$ cat config.mk
export PLATFORM = ihp-sg13g2
export DESIGN_NAME = mul_accumulator
export DESIGN_NICKNAME = d
export VERILOG_FILES = /design/src/rtl/mul_accumulator.sv
export SDC_FILE = /design/constraint.sdc
export NUM_CORES = 1
export LEC_CHECK = 0
export BUFFER_PORTS_ARGS = -buffer_cell sg13g2_buf_2
export CAP_MARGIN = 40
export CORE_AREA = 22 22 125 128
export DETAILED_ROUTE_END_ITERATION = 10
export DIE_AREA = 0 0 147 150
export PLACE_DENSITY = 0.68
export SKIP_LAST_GASP = 1
export SLEW_MARGIN = 10
export SYNTH_ARGS = -nofsm -noshare
export SYNTH_HDL_FRONTEND = slang
export SYNTH_SLANG_ARGS = --single-unit
$ cat constraint.sdc
create_clock -name clk -period 1.4 [get_ports clk]
set_input_delay 0.28 -clock clk [delete_from_list [all_inputs] [get_ports clk]]
set_output_delay 0.28 -clock clk [all_outputs]
set_load 0.005 [all_outputs]
$ cat src/rtl/mul_accumulator.sv
// mul_accumulator: sums fixed-length groups of LEN unsigned products taken
// over a valid/ready handshake and presents each group total on a held,
// handshaked result register.
//
// Build option: define MAC_SAT_EN to clamp the accumulator at 2^ACC_W-1 on
// carry out. Otherwise the sum wraps modulo 2^ACC_W. In both builds a carry
// out sets the sticky ovf flag.
//
// Note: the reset port is called rst_n for compatibility with the surrounding
// datapath, but it is asynchronous and active-high.
module mul_accumulator #(
  parameter int PROD_W = 8,
  parameter int ACC_W  = 16,
  parameter int LEN    = 4
) (
  input  logic              clk,
  input  logic              rst_n,
  input  logic [PROD_W-1:0] prod,
  input  logic              prod_valid,
  output logic              prod_ready,
  input  logic              clear,
  output logic [ACC_W-1:0]  acc_out,
  output logic              acc_valid,
  input  logic              acc_ready,
  output logic [7:0]        count,
  output logic              ovf
);

  typedef enum logic [0:0] {
    ST_ACC  = 1'b0,
    ST_HOLD = 1'b1
  } state_t;

  // Count value at which the next accept completes the group.
  localparam logic [7:0] LAST_CNT = 8'(LEN - 1);

  state_t             state_r;
  state_t             state_next_s;
  logic [ACC_W-1:0]   acc_r;
  logic [ACC_W-1:0]   acc_next_s;
  logic [7:0]         count_r;
  logic [7:0]         count_next_s;
  logic [ACC_W-1:0]   acc_out_r;
  logic [ACC_W-1:0]   acc_out_next_s;
  logic               acc_valid_r;
  logic               acc_valid_next_s;
  logic               ovf_r;
  logic               ovf_next_s;
  logic               ready_r;
  logic               ready_next_s;

  logic               accept_s;
  logic [ACC_W:0]     sum_s;
  logic               carry_s;
  logic [ACC_W-1:0]   add_res_s;

  // Widened add so the carry out of bit ACC_W-1 is visible.
  always_comb begin
    sum_s   = {1'b0, acc_r} + {{(ACC_W + 1 - PROD_W){1'b0}}, prod};
    carry_s = sum_s[ACC_W];
  end

  // Apply the overflow policy to the raw sum.
  always_comb begin
`ifdef MAC_SAT_EN
    if (carry_s) begin
      add_res_s = {ACC_W{1'b1}};
    end else begin
      add_res_s = sum_s[ACC_W-1:0];
    end
`else
    add_res_s = sum_s[ACC_W-1:0];
`endif
  end

  // A product is taken only when it is offered and the block is collecting.
  always_comb begin
    accept_s = prod_valid && ready_r;
  end

  // Next-state and datapath update; clear overrides accept and handshake.
  always_comb begin
    state_next_s     = state_r;
    acc_next_s       = acc_r;
    count_next_s     = count_r;
    acc_out_next_s   = acc_out_r;
    acc_valid_next_s = acc_valid_r;
    ovf_next_s       = ovf_r;
    if (clear) begin
      state_next_s     = ST_ACC;
      acc_next_s       = {ACC_W{1'b0}};
      count_next_s     = 8'd0;
      acc_valid_next_s = 1'b0;
      ovf_next_s       = 1'b0;
    end else begin
      case (state_r)
        ST_ACC: begin
          if (accept_s) begin
            ovf_next_s = ovf_r | carry_s;
            if (count_r == LAST_CNT) begin
              acc_out_next_s   = add_res_s;
              acc_valid_next_s = 1'b1;
              acc_next_s       = {ACC_W{1'b0}};
              count_next_s     = 8'd0;
              state_next_s     = ST_HOLD;
            end else begin
              acc_next_s   = add_res_s;
              count_next_s = count_r + 8'd1;
            end
          end else begin
            state_next_s = ST_ACC;
          end
        end
        ST_HOLD: begin
          if (acc_ready) begin
            acc_valid_next_s = 1'b0;
            ovf_next_s       = 1'b0;
            state_next_s     = ST_ACC;
          end else begin
            state_next_s = ST_HOLD;
          end
        end
        default: begin
          state_next_s = ST_ACC;
        end
      endcase
    end
  end

  // prod_ready is a registered decode of the upcoming state, so it is low
  // during reset and has no path from prod_valid or acc_ready.
  always_comb begin
    ready_next_s = (state_next_s == ST_ACC);
  end

  // State register.
  always_ff @(posedge clk or posedge rst_n) begin
    if (rst_n) begin
      state_r <= ST_ACC;
    end else begin
      state_r <= state_next_s;
    end
  end

  // Datapath and output registers.
  always_ff @(posedge clk or posedge rst_n) begin
    if (rst_n) begin
      acc_r       <= {ACC_W{1'b0}};
      count_r     <= 8'd0;
      acc_out_r   <= {ACC_W{1'b0}};
      acc_valid_r <= 1'b0;
      ovf_r       <= 1'b0;
      ready_r     <= 1'b0;
    end else begin
      acc_r       <= acc_next_s;
      count_r     <= count_next_s;
      acc_out_r   <= acc_out_next_s;
      acc_valid_r <= acc_valid_next_s;
      ovf_r       <= ovf_next_s;
      ready_r     <= ready_next_s;
    end
  end

  assign prod_ready = ready_r;
  assign acc_out    = acc_out_r;
  assign acc_valid  = acc_valid_r;
  assign count      = count_r;
  assign ovf        = ovf_r;

endmodule

==> impl_metrics.yaml, run 1 <==
yosys:
  synth-seq-area-share: 0.4628
  synth.lib_cells_used.distinct: 36
  synth_seq_cells: 44
  synthesis.nets: 303
  synthesis.yosys.warnings: 1
  synthesis.instances: 290
  post-synth-top-area-cell: "dfrbpq_1"
  library_cell_with_the_highest_instance_count_after_synthesis: "dfrbpq_1"
  yosys_most_used_dff: "dfrbpq_1"
  synthDominantCellAreaShare: 0.4628
  ys_top_cells_by_area: "dfrbpq_1 46%, o21ai_1 6.8%, nand2_1 5.0%, xor2_1 4.4%, nor2_1 3.7%"
  post_synth_instance_area_mm2: 0.004658
  yosys-top-cells-count: "44 x dfrbpq_1, 35 x o21ai_1, 32 x nand2_1, 24 x nor2_1, 17 x a21oi_1"
  avgSynthCellArea_um2: 16.06
cells_and_area:
  fraction_of_final_layout_cells_sized_beyond_drive_strength_1: 0.1933
  multi_input_area_mm2: 0.002259
  areaGrowthSynthToFinish_pct: 18.82
  antenna_cells: 0
  post_layout_nonfiller_instances: 388
  final.fill_count: 606
  fin_nets: 399
  sequential_cell_area_mm2: 0.002157
  final_core_density: 0.5279
floorplan:
  fp.coreArea_mm2: 0.01048
  design.portCount: 40
  die_width_um: 147
  die-area_mm2: 0.02205
  chipHeight_um: 150
  placementRows: 27
  well_tap_count: 0
  start_util: 0.4443
drt:
  drtAntennaViolNets: 0
  drt_first_iter_violations: 128
  dr_pass1_iterations: 4
  detail_route.wirelength_um: 9151
  detailroute.via_count: 2297
  avgViaCountPerCell: 5.920
  route.detailed.wl_per_inst_um: 23.59
  drc: 0
pwr:
  leakage_uw: 0.3353
  power_density_mw_per_mm2: 498.1
  vdd.ir_drop.worst_mv: 7.976
worst_hold_path:
  holdCritPathClass: "in2reg"
global_routing:
  grt_remaining_overflow: 0
  largest_net_degree_at_the_start_of_global_routing: 9
  grt_pass1_vias: 2454
  global_route_wire_length_before_repair_um: 14800
  global_route.usage.total: 0.05936
  initial_antenna_violation_count: 0
clocking:
  cts_hold_repair.buffers: 0
  ctsHtreeMaxLevel: 3
  clockRootBuffer: "buf_4"
  clk_latency_ns: 0.23
  cts_buffers: 9
  max-clock-path-buffers: 2
  clock-sinks: 44
  clkTransAtPathRegs_ns: 0.05
  cts_tree: "built"
job:
  max-cap-violations: 0
timing:
  fmax_ghz: 0.7632
  period_needed_ns: 1.310
  worst_pin_slew_ns: 0.2344
  drv_fanout: 0
  period_share: 0.9359
  hold_violations: 0
  skew_ns: 0.005758
  final-setup-viol-count: 0
  worst_slew_margin_rel: 0.9065
  grt_setup_unrepaired: "yes"
  slew_viol_final: 0
setup_path:
  cp_slowest_cell: "dfrbpq_1"
  critPathArrivalTime_ns: 1.41
  critical_path.endpoint_type: "flip-flop"
  slowest_delay_ns: 0.25
  crit_path_cell_trace: "nand3_1 -> nand4_1 -> a22oi_1 -> nor3_2 -> o21ai_1 -> buf_4 -> or4_1 -> o21ai_1"
  largest_delay_contributor_family_on_the_critical_path: "simple AND/OR/NAND/NOR gates"
  cpMostUsedCell: "o21ai_1"
  worst_path_max_fanout: 8
  cp.buffers_inverters: 1
  path_class: "reg2reg"
  required_time_of_the_critical_path_ns: 1.50
  worstSetupStartpointType: "flip-flop"
place:
  placed_cells: 374
  gpl.final_weighted_congestion: 0.5147
  io_buffers: 39
  dpl.hpwl_um: 7062
status:
  outcome: "finished clean"
-- layer usage --
| layer | routed length (um) | GRT usage | vias to the layer above |
|---|---|---|---|
| Metal2 | 5044 | 0.1529 | 1037 |
| Metal4 | 134 | 0 | 0 |
| Metal5 | 0 | 0 | - |
| Metal1 | - | - | 1236 |
| Metal3 | 3971 | 0.09239 | 24 |
-- path summary, 6_finish.rpt --
| kind | from | end | slack, ns | cells after the start |
|---|---|---|---|---|
| min reg2reg | acc_out[14]$_DFFE_PP0P_ | acc_out[14]$_DFFE_PP0P_ | 0.29 | 2 |
| max | acc_r[4]$_DFFE_PP0P_ | acc_r[10]$_DFFE_PP0P_ | 0.09 | 8 |
| max in group asynchronous | rst_n | acc_r[15]$_DFFE_PP0P_ | 0.68 | 4 |
| min in group asynchronous | rst_n | acc_out[0]$_DFFE_PP0P_ | 0.43 | 2 |
| min | clear | acc_r[0]$_DFFE_PP0P_ | 0.23 | 2 |
| max reg2reg | acc_r[4]$_DFFE_PP0P_ | acc_r[10]$_DFFE_PP0P_ | 0.09 | 8 |
-- worst register-to-register path, stage by stage (launching register included) --
cell and delay, ns:
dfrbpq_1 0.25, nand3_1 0.15, nand4_1 0.08, a22oi_1 0.10, nor3_2 0.17, o21ai_1 0.10, buf_4 0.11, or4_1 0.19
o21ai_1 0.04
-- power by group --
group	switching [uW]	total [uW]	internal [uW]
registers	41.3	1860	1810
logic	189	360	171
clock network	295	540	245
-- area by class of cell --
type,count,area share
clock inverter,4,0.003934
inverter,13,0.01279
timing repair buffer,97,0.1616
clock buffer,9,0.02361
multi-input combinational,221,0.4082
sequential,44,0.3898
-- state kept, by name (all words and copies together) (netlist names) --
register	count
prod_ready	1
state_r	1
ovf	1
count	8
acc_r	16
acc_out	16
acc_valid	1
-- cell families after synthesis --
family,after synthesis,synth area share
flops,44,0.4628
compound gates,62,0.1282
buf+inv,25,0.05415
mux,5,0.01948
simple gates,129,0.2575
xor+xnor,25,0.07791
-- layout by cell type, fill, tap and decap left out, drive strengths merged, types with 11 or more instances in the layout --
cell / Yosys / final
xnor2: 11 / 11
inv: 13 / 17
o21ai: 35 / 35
xor2: 14 / 14
nor3: 12 / 12
nor2: 27 / 27
nand3: 16 / 16
dfrbpq: 44 / 44
buf: 12 / 106
a21oi: 17 / 17
nand2: 34 / 34
-- metrics by stage --
stage	TNS (ns)	worst slack [ns]	hold WS, ns	power [uW]	cell area (um2)
global placement	-0.08771	-0.03884	0.2696	2224	5347
CTS	0	0.04619	0.2186	2776	5499
global route	-0.09768	-0.02617	0.2081	2869	5534
finish	0	0.08978	0.2315	2756	5534
detailed placement	-0.5263	-0.07547	0.2777	2235	5347
floorplan	0	0.09414	0.2699	2074	4658
-- timing repair --
item                                    4_1_cts  5_1_grt
endpoints found under the setup margin        0       22
setup buffers                                 0        1
resized for setup                             0        5
No activity file was read; power rests on OpenSTA's default activity.
==> run 2, diff against run 1 <==
--- a/config.mk
+++ b/config.mk
@@ -7,12 +7,12 @@
 export LEC_CHECK = 0
 export BUFFER_PORTS_ARGS = -buffer_cell sg13g2_buf_2
 export CAP_MARGIN = 40
-export CORE_AREA = 22 22 125 128
+export CORE_AREA = 22 22 155 105
 export DETAILED_ROUTE_END_ITERATION = 10
-export DIE_AREA = 0 0 147 150
+export DIE_AREA = 0 0 177 127
 export PLACE_DENSITY = 0.68
 export SKIP_LAST_GASP = 1
-export SLEW_MARGIN = 10
+export SLEW_MARGIN = 25
 export SYNTH_ARGS = -nofsm -noshare
 export SYNTH_HDL_FRONTEND = slang
 export SYNTH_SLANG_ARGS = --single-unit
==> impl_metrics.yaml, run 2 (same netlist as run 1, synthesis figures left out) <==
clocking:
  cts_tree: "built"
  cts_buffers: 9
  clock-sinks: 44
  clockRootBuffer: "buf_4"
  clk_latency_ns: 0.23
  max-clock-path-buffers: 2
  clkTransAtPathRegs_ns: 0.05
  ctsHtreeMaxLevel: 3
floorplan:
  placementRows: 21
  chipHeight_um: 127
  die_width_um: 177
  start_util: 0.4429
  fp.coreArea_mm2: 0.01052
  die-area_mm2: 0.02248
  design.portCount: 40
  well_tap_count: 0
setup_path:
  critical_path.endpoint_type: "flip-flop"
  cp-endpoint: "acc_r[3]$_DFFE_PP0P_"
  critical_path_depth: 7
  cp_slowest_cell: "or4_1"
  worst_path_max_fanout: 5
  worst_r2r_endpoint: "acc_r[3]$_DFFE_PP0P_"
  r2r_slack_ns: 0.07
  critPathArrivalTime_ns: 1.44
  cp.buffers_inverters: 2
  slowest_delay_ns: 0.25
  crit_path_cell_trace: "or4_1 -> nor4_2 -> buf_1 -> nor2b_2 -> buf_1 -> a21o_1 -> a21o_1"
  path_class: "reg2reg"
  largest_delay_contributor_family_on_the_critical_path: "simple AND/OR/NAND/NOR gates"
  required_time_of_the_critical_path_ns: 1.52
  timing.critical_path.from: "count[6]$_DFFE_PP0P_"
  worstSetupStartpointType: "flip-flop"
  timing.rr.start: "count[6]$_DFFE_PP0P_"
  worst_r2r_path_depth: 7
global_routing:
  grt_pass1_vias: 2475
  global_route_wire_length_before_repair_um: 14690
  largest_net_degree_at_the_start_of_global_routing: 9
  initial_antenna_violation_count: 0
  grt_remaining_overflow: 0
  global_route.usage.total: 0.05726
worst_hold_path:
  hold_path_startpoint: "acc_out[4]$_DFFE_PP0P_"
  holdCritPathClass: "reg2reg"
pwr:
  power_switching_share: 0.1932
  clock_power_share: 0.197
  leakage_uw: 0.3321
  vdd.ir_drop.worst_mv: 9.705
  power.share.sequential: 0.672
  power.net_switching_uw: 533.1
  power_density_mw_per_mm2: 495.1
  power.internal_uw: 2226
  pwr-share-comb: 0.130
cells_and_area:
  fraction_of_final_layout_cells_sized_beyond_drive_strength_1: 0.1955
  fin_nets: 410
  areaGrowthSynthToFinish_pct: 19.67
  antenna_cells: 0
  mostFrequentLayoutCell: "buf_1"
  final.fill_count: 621
  most-common-layout-cells: "55 x buf_1, 47 x buf_2, 41 x dfrbpq_1"
status:
  outcome: "finished clean"
timing:
  final-setup-viol-count: 0
  drv_fanout: 0
  fmax_ghz: 0.7545
  final.setup.tns_ns: 0
  slew_viol_final: 0
  worst_slew_margin_rel: 0.8900
  hold_violations: 0
  grt_setup_unrepaired: "yes"
  skew_ns: 0.006461
  period_needed_ns: 1.325
  layout_setup_ws_ns: 0.07470
  worst_pin_slew_ns: 0.2758
  period_share: 0.9466
drt:
  dr_pass1_iterations: 4
  drc: 0
  detailroute.via_count: 2349
  avgViaCountPerCell: 5.887
  route.detailed.wl_per_inst_um: 23.19
  drt_first_iter_violations: 92
  drtAntennaViolNets: 0
  detail_route.wirelength_um: 9252
place:
  io_buffers: 39
  gpl.final_weighted_congestion: 0.4782
  dpl.hpwl_um: 7148
  detailedPlace.worstSlack_ns: -0.1597
job:
  max-cap-violations: 0
==> run 2: how the worst min path moves through the flow <==
stage / endpoint / depth (start not counted)
floorplan: acc_out[0]$_DFFE_PP0P_ / 2
global placement: acc_out[3]$_DFFE_PP0P_ / 2
detailed placement: acc_out[2]$_DFFE_PP0P_ / 2
CTS: acc_out[2]$_DFFE_PP0P_ / 2
global route: state_r$_DFF_PP0_ / 3
finish: acc_out[4]$_DFFE_PP0P_ / 2
==> run 2: routing by layer <==
| metal | wire, um | up-vias | GRT usage |
|---|---|---|---|
| Metal1 | - | 1256 | - |
| Metal4 | 130 | 0 | 0 |
| Metal2 | 4421 | 1058 | 0.1249 |
| Metal5 | 0 | - | 0 |
| Metal3 | 4700 | 35 | 0.1060 |
==> run 2: worst min-delay path, cell delays in order (launching register included) <==
cell and delay (ns):
dfrbpq_1 0.18, nand2_1 0.03, o21ai_1 0.04
==> run 2: timing repair <==
action / in CTS / in global routing
setup buffers: 2 / 6
hold buffers: 0 / 0
endpoints found under the setup margin: 5 / 26
gates resized for setup: 0 / 13
pin swaps: 1 / 15
==> run 2: cell type report <==
| cell class | count | area (um2) | share of cell area |
|---|---|---|---|
| inverters | 13 | 70.76 | 0.01270 |
| clock inverters | 4 | 21.77 | 0.003906 |
| repair buffers | 108 | 930.8 | 0.1670 |
| clock buffers | 9 | 130.6 | 0.02344 |
| flip-flops and latches | 44 | 2161 | 0.3877 |
| multi-input cells | 221 | 2259 | 0.4053 |
==> run 2: power by group through the flow <==
stage               clock [uW]  combinational, uW  sequential [uW]
CTS                        558                355             1850
global placement             0                346             1870
detailed placement           0                352             1880
floorplan                    0                197             1880
global route               605                402             1860
finish                     545                360             1850
==> run 2: stage by stage <==
step	total power (uW)	hold WS (ns)	area, um2	utilization	instances
floorplan	2074	0.2699	4658	-	290
global placement	2220	0.2704	5316	0.5055	378
detailed placement	2229	0.2757	5316	0.5055	378
CTS	2766	0.2890	5483	0.5214	393
global route	2866	0.2888	5574	0.5300	399
finish	2760	0.2839	5574	0.5300	399
==> run 3, diff against run 2 <==
--- a/config.mk
+++ b/config.mk
@@ -11,6 +11,7 @@
 export DETAILED_ROUTE_END_ITERATION = 10
 export DIE_AREA = 0 0 177 127
 export PLACE_DENSITY = 0.68
+export RECOVER_POWER = 100
 export SKIP_LAST_GASP = 1
 export SLEW_MARGIN = 25
 export SYNTH_ARGS = -nofsm -noshare
==> impl_metrics.yaml, run 3 (same netlist as run 1, synthesis figures left out) <==
global_routing:
  initial_antenna_violation_count: 0
  grt_pass1_vias: 2475
  global_route.usage.total: 0.05726
  grt_remaining_overflow: 0
  global_route_wire_length_before_repair_um: 14690
  largest_net_degree_at_the_start_of_global_routing: 9
drt:
  detailroute.via_count: 2364
  wl_on_metal2_um: 4376
  detail_route.wirelength_um: 9219
  drtAntennaViolNets: 0
  route.detailed.wl_per_inst_um: 23.11
  wl_metal3_um: 4714
  drt_first_iter_violations: 97
  drc: 0
  metal4_wl_post_dr_um: 128
  avgViaCountPerCell: 5.925
  dr_pass1_iterations: 4
worst_hold_path:
  worst_case_hold_path_end_point: "acc_out[4]$_DFFE_PP0P_"
  hold_path_startpoint: "acc_out[4]$_DFFE_PP0P_"
  hold_depth: 2
  holdCritPathClass: "reg2reg"
timing:
  final-setup-viol-count: 0
  hold_violations: 0
  drv_fanout: 0
  slew_viol_final: 0
  worst_pin_slew_ns: 0.2791
  skew_ns: 0.006522
  fmax_ghz: 0.7536
  grt_setup_unrepaired: "yes"
  period_share: 0.9478
  period_needed_ns: 1.327
  worst_hold_slack_ns: 0.2828
  worst_slew_margin_rel: 0.8887
setup_path:
  slowest_delay_ns: 0.25
  r2r_slack_ns: 0.07
  critical_path.endpoint_type: "flip-flop"
  worst_r2r_path_depth: 7
  cp_slowest_cell: "or4_1"
  timing.rr.start: "count[6]$_DFFE_PP0P_"
  crit_path_cell_trace: "or4_1 -> nor4_2 -> buf_1 -> nor2b_2 -> buf_1 -> a21o_1 -> a21o_1"
  worst_r2r_endpoint: "acc_r[3]$_DFFE_PP0P_"
  worst_path_max_fanout: 5
  path_class: "reg2reg"
  worstSetupStartpointType: "flip-flop"
  critPathArrivalTime_ns: 1.45
  required_time_of_the_critical_path_ns: 1.52
clocking:
  cts_buffers: 9
  max-clock-path-buffers: 2
  cts_hold_repair.buffers: 0
  clk_latency_ns: 0.23
  clock-sinks: 44
  clkTransAtPathRegs_ns: 0.05
  cts_tree: "built"
  clockRootBuffer: "buf_4"
  ctsHtreeMaxLevel: 3
cells_and_area:
  post_layout_nonfiller_instances: 399
  fraction_of_final_layout_cells_sized_beyond_drive_strength_1: 0.1203
  fin_nets: 410
  final_core_density: 0.5245
  antenna_cells: 0
  most-common-layout-cells: "84 x buf_1, 41 x dfrbpq_1, 35 x o21ai_1"
  final.fill_count: 635
  areaGrowthSynthToFinish_pct: 18.43
  mostFrequentLayoutCell: "buf_1"
pwr:
  clock_power_share: 0.198
  power_density_mw_per_mm2: 497.4
  vdd.ir_drop.worst_mv: 9.682
  pwr-share-comb: 0.126
  power.share.sequential: 0.676
  leakage_uw: 0.3315
  power_switching_share: 0.1932
  power.internal_uw: 2213
  power.net_switching_uw: 530.0
floorplan:
  placementRows: 21
  die-area_mm2: 0.02248
  fp.coreArea_mm2: 0.01052
  design.portCount: 40
  die_width_um: 177
  chipHeight_um: 127
  start_util: 0.4429
  well_tap_count: 0
place:
  placed_cells: 378
  gpl.final_weighted_congestion: 0.4782
  io_buffers: 39
  dpl.hpwl_um: 7148
status:
  outcome: "finished clean"
job:
  max-cap-violations: 0
-- run 3: power groups by stage --
stage / clock (uW) / combinational (uW) / sequential, uW
floorplan: 0 / 197 / 1880
global placement: 0 / 346 / 1870
detailed placement: 0 / 352 / 1880
CTS: 558 / 355 / 1850
global route: 605 / 389 / 1860
finish: 544 / 346 / 1850
-- run 3: layout make-up --
type,instances,area [um2],share of cell area
Inverter,13,70.76,0.01283
Timing Repair Buffer,108,878.2,0.1592
Multi-Input combinational cell,221,2253,0.4086
Clock buffer,9,130.6,0.02368
Clock inverter,4,21.77,0.003947
Sequential cell,44,2161,0.3918
-- run 3: worst max path at each step --
stage          cells after the start            startpoint                 endpoint  slack, ns
3_3_place_gp                       9               prod[1]    acc_r[13]$_DFFE_PP0P_      -0.08
4_1_cts                            7  count[7]$_DFFE_PP0P_  acc_out[10]$_DFFE_PP0P_       0.04
5_1_grt                            7  count[3]$_DFFE_PP0P_     acc_r[3]$_DFFE_PP0P_      -0.03
2_1_floorplan                      8               prod[1]    acc_r[10]$_DFFE_PP0P_       0.09
6_report                           7  count[6]$_DFFE_PP0P_     acc_r[3]$_DFFE_PP0P_       0.07
3_5_place_dp                       9               prod[1]    acc_r[13]$_DFFE_PP0P_      -0.16
-- run 3: worst max-delay path: cells and delay by family, from the launching register on --
kind | cells | cell delay, ns
buffers and inverters | 2 | 0.27
AO/OA/AOI/OAI | 2 | 0.26
flip-flops | 1 | 0.19
AND/OR/NAND/NOR | 3 | 0.49
-- run 3: metrics by stage --
stage / TNS, ns / area [um2] / setup WS (ns) / total power (uW)
floorplan: 0 / 4658 / 0.09414 / 2074
finish: 0 / 5516 / 0.07305 / 2743
CTS: 0 / 5483 / 0.04288 / 2766
global route: -0.09284 / 5516 / -0.02736 / 2852
global placement: -0.5351 / 5316 / -0.07988 / 2220
detailed placement: -1.523 / 5316 / -0.1597 / 2229
-- run 3: timing repair --
action,CTS,global route
setup endpoints to repair,5,26
gates resized for setup,0,13
pin swaps,1,15
setup buffers,2,6
-- run 3: metal layers --
metal   share of wire  up-vias  GRT usage
Metal5              0        -          0
Metal4          0.014        0          0
Metal3           0.51       31     0.1060
Metal2           0.47     1074     0.1249
Metal1              -     1259          -
